$ cat config.mk
export PLATFORM = ihp-sg13g2
export DESIGN_NAME = i2c_cmd_sequencer
export DESIGN_NICKNAME = d
export VERILOG_FILES = /design/src/rtl/i2c_pkg.sv /design/src/rtl/i2c_cmd_fifo.sv /design/src/rtl/i2c_cmd_sequencer.sv
export SDC_FILE = /design/constraint.sdc
export NUM_CORES = 1
export LEC_CHECK = 0
export BUFFER_PORTS_ARGS = -buffer_cell sg13g2_buf_4
export CORE_MARGIN = 25
export CORE_UTILIZATION = 26
export CTS_CLUSTER_SIZE = 4
export DETAILED_ROUTE_END_ITERATION = 7
export PLACE_DENSITY = 0.4
export SKIP_CTS_REPAIR_TIMING = 1
export SYNTH_ARGS = -nofsm -noshare
export SYNTH_HDL_FRONTEND = slang
export SYNTH_SLANG_ARGS = --single-unit
$ cat constraint.sdc
create_clock -name clk -period 2.15 [get_ports clk]
set_input_delay 0.43 -clock clk [delete_from_list [all_inputs] [get_ports clk]]
set_output_delay 0.43 -clock clk [all_outputs]
set_load 0.01 [all_outputs]
$ cat src/rtl/i2c_pkg.sv
// i2c_pkg: shared command type, sequencer states and bus widths
package i2c_pkg;
  localparam int I2C_ADDR_W = 7;
  localparam int I2C_DATA_W = 8;
  typedef struct packed {
    logic [I2C_ADDR_W-1:0] addr;
    logic                  rw;
    logic [I2C_DATA_W-1:0] wdata;
  } i2c_cmd_t;
  typedef enum logic [1:0] {IDLE, ISSUE, WAIT, RESP} seq_state_e;
endpackage

$ cat src/rtl/i2c_cmd_fifo.sv
// i2c_cmd_fifo: synchronous command FIFO (push/pop with full/empty, head shown on data_o)
module i2c_cmd_fifo
  import i2c_pkg::*;
#(
  parameter int DEPTH = 4,
  localparam int AW = $clog2(DEPTH)
) (
  input  logic     clk,
  input  logic     rst,
  input  logic     push_i,
  input  logic     pop_i,
  input  i2c_cmd_t data_i,
  output i2c_cmd_t data_o,
  output logic     full_o,
  output logic     empty_o
);
  i2c_cmd_t mem_q [DEPTH];
  logic [AW-1:0] wr_q, rd_q;
  logic [AW:0] cnt_q;
  logic do_push, do_pop;
  assign full_o = cnt_q == (AW+1)'(DEPTH);
  assign empty_o = cnt_q == '0;
  assign do_push = push_i && !full_o;
  assign do_pop = pop_i && !empty_o;
  assign data_o = mem_q[rd_q];
  always_ff @(posedge clk or posedge rst) begin
    if (rst) begin
      wr_q <= '0;
      rd_q <= '0;
      cnt_q <= '0;
    end else begin
      if (do_push) wr_q <= wr_q + 1'b1;
      if (do_pop) rd_q <= rd_q + 1'b1;
      cnt_q <= cnt_q + (AW+1)'(do_push) - (AW+1)'(do_pop);
    end
  end
  always_ff @(posedge clk) begin
    if (do_push) mem_q[wr_q] <= data_i;
  end
endmodule

$ cat src/rtl/i2c_cmd_sequencer.sv
// i2c_cmd_sequencer: queues I2C commands, issues them to the master over enable/ready, returns one response each
module i2c_cmd_sequencer
  import i2c_pkg::*;
#(
  parameter int DEPTH = 4,
  parameter int ISSUE_TIMEOUT = 16,
  parameter int TXN_TIMEOUT = 1024
) (
  input  logic                  clk,
  input  logic                  rst,
  input  logic                  cmd_valid,
  output logic                  cmd_ready,
  input  logic [I2C_ADDR_W-1:0] cmd_addr,
  input  logic                  cmd_rw,
  input  logic [I2C_DATA_W-1:0] cmd_wdata,
  output logic                  rsp_valid,
  input  logic                  rsp_ready,
  output logic [I2C_ADDR_W-1:0] rsp_addr,
  output logic                  rsp_rw,
  output logic [I2C_DATA_W-1:0] rsp_data,
  output logic                  rsp_err,
  output logic [I2C_ADDR_W-1:0] address,
  output logic [I2C_DATA_W-1:0] data_in,
  output logic                  rw,
  output logic                  enable,
  input  logic [I2C_DATA_W-1:0] data_out,
  input  logic                  ready,
  output logic                  busy
);
  localparam int CW = $clog2(TXN_TIMEOUT + 1);
  seq_state_e state_q, state_d;
  logic [CW-1:0] cnt_q, cnt_d, cnt_inc;
  i2c_cmd_t cur_q, cur_d, head, cmd_in;
  logic enable_q, enable_d, rsp_valid_q, rsp_valid_d, rsp_rw_q, rsp_rw_d, rsp_err_q, rsp_err_d;
  logic [I2C_ADDR_W-1:0] rsp_addr_q, rsp_addr_d;
  logic [I2C_DATA_W-1:0] rsp_data_q, rsp_data_d;
  logic full, empty, pop, done, err;
  assign cmd_in = '{addr: cmd_addr, rw: cmd_rw, wdata: cmd_wdata};
  i2c_cmd_fifo #(.DEPTH(DEPTH)) u_fifo (
    .clk(clk), .rst(rst), .push_i(cmd_valid), .pop_i(pop), .data_i(cmd_in),
    .data_o(head), .full_o(full), .empty_o(empty)
  );
  assign cmd_ready = !full;
  assign busy = state_q != IDLE || !empty;
  assign {address, rw, data_in} = cur_q;
  assign enable = enable_q;
  assign rsp_valid = rsp_valid_q;
  assign rsp_addr = rsp_addr_q;
  assign rsp_rw = rsp_rw_q;
  assign rsp_data = rsp_data_q;
  assign rsp_err = rsp_err_q;
  assign cnt_inc = &cnt_q ? cnt_q : cnt_q + 1'b1;
  always_comb begin
    state_d = state_q;
    cnt_d = cnt_q;
    cur_d = cur_q;
    enable_d = enable_q;
    rsp_valid_d = rsp_valid_q;
    rsp_addr_d = rsp_addr_q;
    rsp_rw_d = rsp_rw_q;
    rsp_data_d = rsp_data_q;
    rsp_err_d = rsp_err_q;
    pop = 1'b0;
    done = 1'b0;
    err = 1'b0;
    case (state_q)
      IDLE: if (!empty && ready) begin
        pop = 1'b1;
        cur_d = head;
        enable_d = 1'b1;
        cnt_d = '0;
        state_d = ISSUE;
      end
      ISSUE: if (!ready) begin
        enable_d = 1'b0;
        cnt_d = '0;
        state_d = WAIT;
      end else if (cnt_q == CW'(ISSUE_TIMEOUT - 1)) begin
        done = 1'b1;
        err = 1'b1;
      end else cnt_d = cnt_inc;
      WAIT: if (ready) done = 1'b1;
      else if (cnt_q == CW'(TXN_TIMEOUT - 1)) begin
        done = 1'b1;
        err = 1'b1;
      end else cnt_d = cnt_inc;
      RESP: if (rsp_ready) begin
        rsp_valid_d = 1'b0;
        state_d = IDLE;
      end
    endcase
    if (done) begin
      state_d = RESP;
      enable_d = 1'b0;
      rsp_valid_d = 1'b1;
      rsp_addr_d = cur_q.addr;
      rsp_rw_d = cur_q.rw;
      rsp_err_d = err;
      rsp_data_d = (!err && cur_q.rw) ? data_out : '0;
    end
  end
  always_ff @(posedge clk or posedge rst) begin
    if (rst) begin
      state_q <= IDLE;
      cnt_q <= '0;
      cur_q <= '0;
      enable_q <= 1'b0;
      rsp_valid_q <= 1'b0;
      rsp_addr_q <= '0;
      rsp_rw_q <= 1'b0;
      rsp_data_q <= '0;
      rsp_err_q <= 1'b0;
    end else begin
      state_q <= state_d;
      cnt_q <= cnt_d;
      cur_q <= cur_d;
      enable_q <= enable_d;
      rsp_valid_q <= rsp_valid_d;
      rsp_addr_q <= rsp_addr_d;
      rsp_rw_q <= rsp_rw_d;
      rsp_data_q <= rsp_data_d;
      rsp_err_q <= rsp_err_d;
    end
  end
endmodule

; ---- Yosys cells after proc, flatten, opt, wreduce, memory -nomap -nowiden
; Memory sizes are Yosys's and may differ from the RTL's. A register that Yosys moved wholly into a read port is not among the register bits.
; Cells that the tools add are included.
[word_totals]
out_inout_bits = 37
input_bits = 29
ramBits = 64
mem_count = 1
register_bits = 39
[classes]
n_reduce_logical = 22
addsub = 5
n_mux = 31
n_eq_ne = 13
[mem_list]
columns = memory, words, width, rd, rd_ports_with_merged_regs, wr, line
row1 = u_fifo.mem_q, 4, 16, 1, 1, 1, i2c_cmd_fifo.sv:17  ; i2c_cmd_t mem_q [DEPTH];
[ops]
columns = op, count
row1 = 2-to-1 mux 11 bit, 6
row2 = case mux 11 bit (3 select lines), 1
row3 = 2-to-1 mux 1 bit, 15
row4 = "inequality test 3 bit, second input constant", 4
row5 = "adder 11 x 1 -> 11 bit, second input constant", 1
row6 = "== test 11 x 10 -> 1 bit, second input constant", 1
row7 = "== test 11 x 4 -> 1 bit, second input constant", 1
row8 = AND reduction 11 bit, 1
row9 = 2-to-1 mux 2 bit, 4
row10 = 2-to-1 mux 8 bit, 1
row11 = "inequality test 2 bit, second input constant", 3
row12 = case mux 1 bit (2 select lines), 3
row13 = case mux 2 bit (3 select lines), 1
row14 = nonzero test 2 bit, 3
row15 = nonzero test 3 bit, 2
row16 = AND reduction 5 bit, 1
row17 = "adder 2 x 1 -> 2 bit, second input constant", 2
row18 = "== test 2 bit, second input constant", 2
row19 = logical AND 1 bit, 4
row20 = AND reduction 2 bit, 2
row21 = AND reduction 4 bit, 1
row22 = nonzero test 4 bit, 1
row23 = adder 3 x 1 -> 3 bit, 1
row24 = "== test 3 bit, second input constant", 1
row25 = other kinds (7), 9

; ---- Depth between registers and ports, before layout
; Gate-level depths: netlist of the first run.
[depth]
word_depth = 7
depth_mapped = 8
ltp_nobuf = 5

; ---- By module
; From an unflattened synthesis of the first run, not the netlist that was laid out.
[unflattened]
hier_cells = 406
hier_area_um2 = 9817.2
[modules_own_cells]
columns = mod, area_per_inst_um2, cells_per_inst, n_inst, seq_area_each_um2
row1 = i2c_cmd_fifo, 5802.5, 203, 1, 3478.2
row2 = i2c_cmd_sequencer, 4014.7, 203, 1, 2351.5

; ---- Worst setup path before layout of the first run
; No wires, ideal clock.
[synth_path]
path_kind = input port to flip-flop
startpoint = input port cmd_valid
endpoint = memory u_fifo.mem_q[0][10] (netlist bit)
path_slack_ps = 892
path_stages = 7
setup_ps = 122
t_arrival_ps = 1136
cell_sequence = inv_1 > a21oi_2 > inv_1 > nor3_1 > buf_2 > buf_4 > mux2_1
[synth_between]
elab_chain_len = 3
[synth_rtl]
columns = element, line
row1 = start: declaration, i2c_cmd_sequencer.sv:11  ; input logic cmd_valid,
row2 = logical AND 1 bit, i2c_cmd_fifo.sv:23  ; assign do_push = push_i && !full_o;
row3 = 2-to-1 mux 1 bit, i2c_cmd_fifo.sv:38  ; if (do_push) mem_q[wr_q] <= data_i;
row4 = 2-to-1 mux 1 bit (implied by the code), i2c_cmd_fifo.sv:38
row5 = end: declaration, i2c_cmd_fifo.sv:17
; Every way passes these cells.

; ---- Final worst setup path of the first run
[layout_path]
startpoint = register state_q[1]
endpoint = register cur_q, in the netlist data_in[2]
[layout_between]
elab_chain_len = 2
[layout_rtl]
columns = element, line
row1 = start: declaration, i2c_cmd_sequencer.sv:31  ; seq_state_e state_q, state_d;
row2 = start signal: assignment, i2c_cmd_sequencer.sv:114  ; state_q <= state_d;
row3 = logical NOT 2 bit, i2c_cmd_sequencer.sv:66  ; case (state_q)
row4 = AND reduction 2 bit (no source line), n/a
row5 = end signal: assignment, i2c_cmd_sequencer.sv:116  ; cur_q <= cur_d;
row6 = end: declaration, i2c_cmd_sequencer.sv:33  ; i2c_cmd_t cur_q, cur_d, head, cmd_in;
; Every way passes these cells.
; A chain may end at the register's enable or synchronous reset.

==> metrics.md, run 1 <==
| Metric | Value |
|---|---|
| Most frequent cells in the layout | `dfrbpq_1, mux2_1, buf_4, tiehi, buf_8` |
| Final-stage net count | `617` |
| Die Wd | `243.8 um` |
| MaxCap Viol Count | `0` |
| R2R cell count | `5` |
| Grt peak-use layer | `Metal2` |
| Synth area leaders | `dfrbpq_1, mux2_1, mux4_1` |
| Footprint of the multi-input gates | `0.003522 mm^2` |
| Critical Path RT | `2.39 ns` |
| Critical Path AT | `1.80 ns` |
| Sequential share of the synthesized area | `0.5969` |
| Fmax | `642.2 MHz` |
| Crit-path slowest cell | `nand3_1` |
| DIE HEIGHT | `243.8 um` |
| Synthesized area | `0.009767 mm^2` |
| Die area | `0.05945 mm^2` |
| # rows | `50` |
| Routed Antenna Nets | `0` |
| Outcome | `finished with violations` |
| Cell Pwr Density | `808.2 mW/mm^2` |
| Clk pin slew, worst setup/hold paths | `0.02 ns` |
| Ant diodes | `0` |
| Top-area cell type share of the netlist area | `0.5969` |
| Most common cell after layout, fill and taps aside | `dfrbpq_1` |
| First-pass GRT wire length | `29.40 mm` |
| Setup ws final | `0.5929 ns` |
| Initial antenna violation count | `0` |
| Grt Metal2 use | `0.09999` |
| CTS tree | `built` |
| Clock Skew | `0.01604 ns` |
| Num CTS Buffers | `49` |
| Tap cells | `0` |
| Via-per-instance ratio | `5.867` |
| Cells after Synth | `405` |
| Vias in the first global route | `4,034` |
| Pin count of the biggest net entering global routing | `17` |
| Root Buffer | `buf_8` |
| Syn avg cell area | `24.12 um^2` |
| Unrepaired setup endpoints after global routing | `false` |
| Max stage delay on crit path | `0.43 ns` |
| Critical Path Sink Type | `flop` |
| GR Layer Usage Metal4 | `0` |
| Metal3 GRT Util | `0.08220` |
| Worst-margin pin slew | `0.4681 ns` |
| Slew Limit Fails | `0` |
| Detailed Place HPWL | `14.27 mm` |
| CP max FO | `8` |
| Maximum buffer depth of the clock tree | `3` |
| Final core utilization | `0.3472` |
| Final setup TNS | `0 ns` |
| Place WS | `0.4167 ns` |
| H-tree Lvls | `5` |
| PortBufs | `65` |
| P&R area growth vs syn | `29.63%` |
| Netlist cell types | `36` |
| Critical Path Most Common Cell | `buf_1` |
| Post-Layout Cell Count | `595` |
| Register bit total from synthesis | `119` |
| Pins over their fanout limit | `1` |
| Worst hold path class | `in -> reg` |
| DRT Pass-1 Iters | `4` |
| DRC viols | `0` |
| Final-report setup violation count | `0` |
| Rel. slew slack | `0.8133` |
| Core area | `0.03647 mm^2` |
| Fillers | `2,271` |
| Worst VDD drop | `7.138 mV` |
| Violated checks | `fanout limit` |
| Synth warnings | `1` |
| Startpoint Class | `flop` |
| Routability cong. | `0.5475` |
| GRT Overall Usage | `0.04521` |
| Fin. Hold Viols | `0` |
| Hold-critical path depth | `2` |
| WL/cell | `32.48 um` |
| Tmin final | `1.557 ns` |
| Initial Utilization | `0.2678` |
| Via count | `3,491` |
| Worst skew pair latency | `0.37 ns` |
| Leak | `1585 nW` |
| Period utilization | `0.7242` |
| Leading area contributor after synthesis | `dfrbpq_1` |
| CP cell instances | `buf_1, nor2_1, nand3_1, buf_1, mux2_1` |
| Layout cell share with drive strength beyond 1 | `0.2118` |
| I/O pin total | `66` |
| Cells after DPL | `537` |
| Number of clock sinks | `119` |
| Reg area | `0.005830 mm^2` |
| GR Overflow Total | `0` |
| Setup Crit Path Kind | `reg -> reg` |
| DRT iter0 DRCs | `73` |
| Drt total wl | `19.32 mm` |
==> critical path, delay by kind of cell (launching register included) <==
| family | cells | cell delay (ns) |
|---|---|---|
| and+or+nand+nor | 2 | 0.62 |
| buffers and inverters | 2 | 0.45 |
| DFF | 1 | 0.18 |
| muxes | 1 | 0.18 |
==> report_power, final <==
group	switching (W)	internal [W]
registers	0.000469	0.00441
logic	0.000840	0.00143
clock network	0.000871	0.00221
==> state kept, by name (all words and copies together), names as in the netlist <==
| signal | count |
|---|---|
| state_q | 2 |
| rsp_err | 1 |
| data_in | 8 |
| u_fifo.wr_q | 2 |
| u_fifo.rd_q | 2 |
| u_fifo.cnt_q | 3 |
| rsp_data | 8 |
| rsp_addr | 7 |
| u_fifo.mem_q | 64 |
| rw | 1 |
| enable | 1 |
| cnt_q | 11 |
| rsp_valid | 1 |
| address | 7 |
| rsp_rw | 1 |
==> routing by layer <==
| layer | wire length, um | part of all wire |
|---|---|---|
| Metal5 | 0 | 0 |
| Metal3 | 9742 | 0.50 |
| Metal4 | 89 | 0.0046 |
| Metal2 | 9492 | 0.49 |
==> worst paths after layout <==
kind	slack, ns	from	end
worst max register to register	0.59	state_q[1]	data_in[2]
worst min-delay path	0.26	cmd_wdata[6]	u_fifo.mem_q[2][6]
min in group asynchronous	0.48	rst	u_fifo.rd_q[0]
max in group asynchronous	1.19	rst	enable
worst min register to register	0.29	cnt_q[3]	cnt_q[3]
worst max-delay path	0.59	state_q[1]	data_in[2]
==> area by class of cell <==
cell class / instances / share of cell area
Inverter: 15 / 0.006449
Timing Repair Buffer: 100 / 0.09559
Tie cell: 64 / 0.03669
Sequential cell: 119 / 0.4604
Clock inverter: 9 / 0.003869
Multi-Input combinational cell: 239 / 0.2782
Clock buffer: 49 / 0.1188
==> Yosys cell counts <==
library cell  number
dfrbpq_1         119
mux2_1            88
nor2_1            18
a21oi_1           17
mux4_1            16
buf_2             15
inv_1             15
o21ai_1           15
nand3_1           14
a22oi_1           12
nand2_1           12
buf_4              8
buf_1              7
nand2b_1           6
nor3_1             5
xnor2_1            4
and2_1             3
nor2b_1            3
nor4_1             3
or3_1              3
xor2_1             3
nand3b_1           2
nand4_1            2
or2_1              2
or2_2              2
a21o_1             1
a21oi_2            1
and3_1             1
buf_8              1
mux2_2             1
nand2_2            1
nor2b_2            1
nor4_2             1
or4_1              1
or4_2              1
tiehi              1
==> cells by family after synthesis <==
kind of cell              synth area share
DFF                                 0.5969
muxes                               0.2280
and+or+nand+nor                    0.07636
AOI/OAI and AO/OA                  0.04584
buffers and inverters              0.04180
xor gates and xnor gates           0.01040
other                            0.0007431
==> metrics by stage <==
stage / total power (W) / hold WS (ns) / instance area, um^2
floorplan: 0.006382 / 0.2636 / 10220
global placement: 0.007222 / 0.2922 / 11110
detailed placement: 0.007238 / 0.2862 / 11110
CTS: 0.01037 / 0.2310 / 12660
global route: 0.01075 / 0.2029 / 12660
finish: 0.01023 / 0.2585 / 12660
Note: power is estimated with default switching activity, not from simulation.
==> inputs of run 2 (changes only) <==
==> constraint.sdc (replaced) <==
create_clock -name clk -period 1.6 [get_ports clk]
set_input_delay 0.32 -clock clk [delete_from_list [all_inputs] [get_ports clk]]
set_output_delay 0.32 -clock clk [all_outputs]
set_load 0.01 [all_outputs]
==> metrics.md, run 2 (same netlist as run 1, synthesis figures left out) <==
| Metric | Value |
|---|---|
| Outcome | `finished with violations` |
| Violated checks | `fanout limit` |
| P&R area growth vs syn | `31.04%` |
| RR Endpoint | `cnt_q[1]` |
| Cells after DPL | `545 (+1.5%)` |
| Max stage delay on crit path | `0.20 ns (-0.23 ns)` |
| Max FFs per register | `64 (unchanged)` |
| Leak | `1581 nW (-0.27%)` |
| Crit-path slowest cell | `dfrbpq_1` |
| Pin count of the biggest net entering global routing | `17 (unchanged)` |
| CP cell instances | `buf_1, nor2_1, buf_1, nand2b_1, buf_4` |
| Power Total | `0.01381 W (+35%)` |
| Flop2flop setup slack | `0.21 ns (-0.38 ns)` |
| GR Overflow Total | `0 (unchanged)` |
| Sw Ratio | `0.2128 (about the same)` |
| Fillers | `2,271 (unchanged)` |
| Initial Utilization | `0.2678 (unchanged)` |
| Setup crit end | `busy` |
| Critical Path Most Common Cell | `buf_1` |
| Setup Crit Path Kind | `reg -> out` |
| Hold slack | `0.1575 ns (-0.1009 ns)` |
| Combinational share of power | `0.227 (+0.005)` |
| Final setup TNS | `0 ns (unchanged)` |
| Via count | `3,515 (+0.69%)` |
| Vias in the first global route | `3,896 (-3.4%)` |
| Pins over their fanout limit | `1 (unchanged)` |
| Fin. Hold Viols | `0 (unchanged)` |
| Root Buffer | `buf_8` |
| Cell Pwr Density | `1079 mW/mm^2 (+34%)` |
| I/O pin total | `66 (unchanged)` |
| Worst VDD drop | `7.599 mV (+6.5%)` |
| Detailed Place HPWL | `14.47 mm (+1.4%)` |
| Place WS | `0.1535 ns (-0.2631 ns)` |
| MaxCap Viol Count | `0 (unchanged)` |
| Final-stage net count | `625 (+1.3%)` |
| Worst hold path class | `in -> reg` |
| R2R cell count | `7 (+2)` |
| Rel. slew slack | `0.8822 (+0.06889)` |
| Number of cells on the critical path | `5 (unchanged)` |
| Num CTS Buffers | `49 (unchanged)` |
| Period utilization | `0.8896` |
| Final-report setup violation count | `0 (unchanged)` |
| Worst-margin pin slew | `0.2953 ns (-0.1727 ns)` |
| Largest registers | `u_fifo.mem_q x64, cnt_q x11` |
| GRT Overall Usage | `0.04516 (-0.00004892)` |
| Tmin final | `1.423 ns` |
| Metal3 routed WL | `9.467 mm (-2.8%)` |
| WL/cell | `32.18 um (-0.91%)` |
| Critical Path Sink Type | `primary output` |
| DRT iter0 DRCs | `106 (+45%)` |
| Worst Setup SP | `state_q[1]` |
| DIE HEIGHT | `243.8 um (unchanged)` |
| Routability cong. | `0.5478 (about the same)` |
| # rows | `50 (unchanged)` |
| Die Wd | `243.8 um (unchanged)` |
| Clock Skew | `0.006818 ns (-0.009223 ns)` |
| Most frequent cells in the layout | `dfrbpq_1, mux2_1, buf_4, tiehi, buf_8` |
| Worst r2r src | `cnt_q[0]` |
| Post-Layout Cell Count | `603 (+1.3%)` |
| Psw | `0.002938 W (+35%)` |
| Slew Limit Fails | `0 (unchanged)` |
| Fmax | `702.6 MHz` |
| Setup ws final | `0.1766 ns (-0.4163 ns)` |
| Wire length on Metal4 | `91 um (+2.2%)` |
| Biggest register | `u_fifo.mem_q` |
| Int Pwr | `0.01087 W (+35%)` |
| CTS tree | `built` |
| Unrepaired setup endpoints after global routing | `false` |
| CP max FO | `6 (-2)` |
| Critical Path AT | `1.10 ns (-0.70 ns)` |
| Drt total wl | `19.41 mm (+0.42%)` |
| Max Used Layer | `Metal4` |
| CP delay by family, top | `buffers and inverters` |
| Maximum buffer depth of the clock tree | `3 (unchanged)` |
| Wl on Metal2 | `9.847 mm (+3.7%)` |
| Clk pin slew, worst setup/hold paths | `0.02 ns (about the same)` |
| Via-per-instance ratio | `5.829 (-0.65%)` |
| Most common cell after layout, fill and taps aside | `dfrbpq_1` |
| WP buf/inv | `3 (+1)` |
| Worst skew pair latency | `0.37 ns (about the same)` |
| Layout cell share with drive strength beyond 1 | `0.2355 (+0.02372)` |
| Routed Antenna Nets | `0 (unchanged)` |
| Ant diodes | `0 (unchanged)` |
| Core area | `0.03647 mm^2 (unchanged)` |
| PortBufs | `65 (unchanged)` |
| Tap cells | `0 (unchanged)` |
| Clock share of power | `0.299 (-0.003)` |
| Die area | `0.05945 mm^2 (unchanged)` |
| Critical Path RT | `1.28 ns (-1.11 ns)` |
| Number of clock sinks | `119 (unchanged)` |
| Initial antenna violation count | `0 (unchanged)` |
| Seq pwr share | `0.474 (-0.003)` |
| Startpoint Class | `flop` |
| DRC viols | `0 (unchanged)` |
| DRT Pass-1 Iters | `4 (unchanged)` |
| First-pass GRT wire length | `29.40 mm (unchanged)` |
| H-tree Lvls | `5 (unchanged)` |
==> run 2: worst register-to-register path: cells and delay by family, from the launching register on <==
| kind | cells | stage delay (ns) |
|---|---|---|
| simple gates | 2 | 0.49 |
| flops | 1 | 0.22 |
| buf+inv | 2 | 0.29 |
| compound gates | 3 | 0.26 |
==> run 2: layout make-up <==
| type | instances | area (um^2) | area share |
|---|---|---|---|
| Sequential cell | 119 | 5830 | 0.4555 |
| Multi-Input combinational cell | 239 | 3522 | 0.2752 |
| Clock buffer | 49 | 1504 | 0.1175 |
| Timing Repair Buffer | 108 | 1348 | 0.1053 |
| Tie cell | 64 | 464.5 | 0.03629 |
| Inverter | 15 | 81.65 | 0.006379 |
| Clock inverter | 9 | 48.99 | 0.003828 |
==> run 2: how the worst min path moves through the flow <==
stage            startpoint             endpoint  slack [ns]  cells past startpoint
4_1_cts         cmd_addr[1]  u_fifo.mem_q[0][10]        0.12                      2
6_report       cmd_wdata[2]   u_fifo.mem_q[1][2]        0.16                      2
2_1_floorplan      cnt_q[3]             cnt_q[3]        0.26                      2
3_3_place_gp       cnt_q[3]             cnt_q[3]        0.30                      2
3_5_place_dp       cnt_q[3]             cnt_q[3]        0.29                      2
5_1_grt        cmd_wdata[2]   u_fifo.mem_q[3][2]        0.12                      2
==> run 2: through the flow <==
step / util / instance area, um^2
after CTS: 0.3509 / 12800
after global placement: 0.3082 / 11240
after floorplan: - / 10220
after global routing: 0.3509 / 12800
after detailed placement: 0.3084 / 11250
final: 0.3509 / 12800
==> run 2: per-layer routing <==
metal	track usage	up-vias
Metal1	-	1889
Metal3	0.07988	22
Metal4	0	0
Metal5	0	-
Metal2	0.1027	1604
==> run 2: power by group through the flow <==
stage          Clock, W  Sequential, W  Combinational (W)
2_1_floorplan         0        0.00636            0.00222
3_3_place_gp          0        0.00657            0.00320
3_5_place_dp          0        0.00659            0.00321
4_1_cts         0.00419        0.00658            0.00322
5_1_grt         0.00436        0.00669            0.00345
6_report        0.00413        0.00654            0.00314
==> inputs of run 3 (changes only) <==
--- a/config.mk
+++ b/config.mk
@@ -11,6 +11,7 @@
 export CTS_CLUSTER_SIZE = 4
 export DETAILED_ROUTE_END_ITERATION = 7
 export PLACE_DENSITY = 0.4
+export RECOVER_POWER = 100
 export SKIP_CTS_REPAIR_TIMING = 1
 export SYNTH_ARGS = -nofsm -noshare
 export SYNTH_HDL_FRONTEND = slang
==> metrics.md, run 3 (same netlist as run 1, synthesis figures left out) <==
| Metric | Value |
|---|---|
| Outcome | `finished with violations` |
| Violated checks | `fanout limit` |
| Max FFs per register | `64 (unchanged)` |
| DRT Pass-1 Iters | `4 (unchanged)` |
| GR Overflow Total | `0 (unchanged)` |
| Final setup TNS | `0 ns (unchanged)` |
| Worst r2r src | `cnt_q[0]` |
| Slew Limit Fails | `0 (unchanged)` |
| Worst skew pair latency | `0.37 ns (about the same)` |
| I/O pin total | `66 (unchanged)` |
| Tmin final | `1.405 ns (-0.01833 ns)` |
| Setup Crit Path Kind | `reg -> out` |
| Largest registers | `u_fifo.mem_q x64, cnt_q x11` |
| H-tree Lvls | `5 (unchanged)` |
| Biggest register | `u_fifo.mem_q` |
| CTS tree | `built` |
| Worst VDD drop | `8.671 mV (+14%)` |
| Place WS | `0.1535 ns (unchanged)` |
| P&R area growth vs syn | `27.94%` |
| Worst hold path class | `in -> reg` |
| Vias in the first global route | `3,896 (unchanged)` |
| Drt total wl | `19.41 mm (about the same)` |
| Critical Path RT | `1.28 ns (about the same)` |
| Clk pin slew, worst setup/hold paths | `0.02 ns (about the same)` |
| Number of clock sinks | `119 (unchanged)` |
| Worst-margin pin slew | `0.3080 ns (+0.01267 ns)` |
| DRC viols | `0 (unchanged)` |
| Critical Path Sink Type | `primary output` |
| Fillers | `2,307 (+1.6%)` |
| WL/cell | `32.20 um (about the same)` |
| Fin. Hold Viols | `0 (unchanged)` |
| Leak | `1587 nW (+0.40%)` |
| Period utilization | `0.8781 (-0.01146)` |
| GRT Overall Usage | `0.04516 (unchanged)` |
| Initial Utilization | `0.2678 (unchanged)` |
| DRT iter0 DRCs | `98 (-7.5%)` |
| DIE HEIGHT | `243.8 um (unchanged)` |
| Fmax | `711.7 MHz (+1.3%)` |
| Pin count of the biggest net entering global routing | `17 (unchanged)` |
| Core area | `0.03647 mm^2 (unchanged)` |
| Num CTS Buffers | `49 (unchanged)` |
| Cells after DPL | `545 (unchanged)` |
| Final-report setup violation count | `0 (unchanged)` |
| Maximum buffer depth of the clock tree | `3 (unchanged)` |
| Cell Pwr Density | `1081 mW/mm^2 (+0.22%)` |
| Rel. slew slack | `0.8772 (-0.005054)` |
| Critical Path AT | `1.09 ns (about the same)` |
| MaxCap Viol Count | `0 (unchanged)` |
| Routability cong. | `0.5478 (unchanged)` |
| R2R cell count | `6 (-1)` |
| First-pass GRT wire length | `29.40 mm (unchanged)` |
| Via count | `3,531 (+0.46%)` |
| # rows | `50 (unchanged)` |
| Startpoint Class | `flop` |
| Most common cell after layout, fill and taps aside | `dfrbpq_1` |
| Detailed Place HPWL | `14.47 mm (unchanged)` |
| Unrepaired setup endpoints after global routing | `false` |
| Min-Delay Endpoint | `u_fifo.mem_q[1][2]` |
| RR Endpoint | `rsp_rw` |
| Ant diodes | `0 (unchanged)` |
| Final core utilization | `0.3426 (-0.008308)` |
| Via-per-instance ratio | `5.856 (+0.46%)` |
| Most frequent cells in the layout | `dfrbpq_1, mux2_1, buf_1, tiehi, buf_8` |
| Routed Antenna Nets | `0 (unchanged)` |
| Post-Layout Cell Count | `603 (unchanged)` |
| Die area | `0.05945 mm^2 (unchanged)` |
| Setup ws final | `0.1950 ns (+0.01833 ns)` |
| Die Wd | `243.8 um (unchanged)` |
| Tap cells | `0 (unchanged)` |
| Hold-critical path depth | `2 (unchanged)` |
| Layout cell share with drive strength beyond 1 | `0.1509 (-0.08458)` |
| Pins over their fanout limit | `1 (unchanged)` |
| CP max FO | `6 (unchanged)` |
| Flop2flop setup slack | `0.19 ns (-0.02 ns)` |
| Power Total | `0.01351 W (-2.2%)` |
| Initial antenna violation count | `0 (unchanged)` |
| Final-stage net count | `625 (unchanged)` |
| Clock Skew | `0.007010 ns (+0.0001914 ns)` |
| Root Buffer | `buf_8` |
| Hold path startpoint | `cmd_wdata[2]` |
| PortBufs | `65 (unchanged)` |
run 3: cell count changes in the layout (fill, tap and decap cells not counted), sizes merged:
cell and delta:
buf -4, dlygate4sd2 +4
run 3: how the worst max path moves through the flow:
| stage | startpoint | endpoint | slack, ns | cells after the start |
|---|---|---|---|---|
| 2_1_floorplan | rst | address[0] | 0.11 | 1 |
| 3_3_place_gp | cmd_valid | u_fifo.mem_q[0][14] | 0.20 | 7 |
| 3_5_place_dp | cmd_valid | u_fifo.mem_q[0][6] | 0.15 | 7 |
| 4_1_cts | state_q[1] | busy | 0.12 | 5 |
| 5_1_grt | cnt_q[5] | cnt_q[8] | 0.03 | 6 |
| 6_report | state_q[1] | busy | 0.19 | 5 |
run 3: power by group:
group	total, W	internal (W)	switching, W
clock	0.00413	0.00297	0.00116
combinational	0.00287	0.00171	0.00116
sequential	0.00651	0.00593	0.000583
total	0.0135	0.0106	0.00290
run 3: area by class of cell:
class | instances | area (um^2) | area share
multi-input cells | 239 | 3518 | 0.2815
repair buffers | 108 | 1049 | 0.08393
clock inverters | 9 | 48.99 | 0.003920
tie cells | 64 | 464.5 | 0.03717
clock buffers | 49 | 1504 | 0.1204
inverters | 15 | 81.65 | 0.006534
flip-flops and latches | 119 | 5830 | 0.4665
run 3: routing by layer:
layer   GRT usage  share of wire  up-vias  wire (um)
Metal2     0.1027           0.50     1613       9702
Metal4          0          0.011        0        216
Metal5          0              0        -          0
Metal3    0.07988           0.49       28       9496
Metal1          -              -     1890          -
run 3: worst max-delay path: stages (launching register included):
cell and delay, ns:
dfrbpq_1 0.19, buf_1 0.13, nor2_1 0.09, buf_1 0.12, nand2b_1 0.09, buf_4 0.09
run 3: metrics by stage:
stage                     instance area [um^2]  hold WS [ns]
after global placement                   11240        0.2982
after floorplan                          10220        0.2636
final                                    12500        0.1572
after detailed placement                 11250        0.2912
after global routing                     12500        0.1191
after CTS                                12800        0.1243
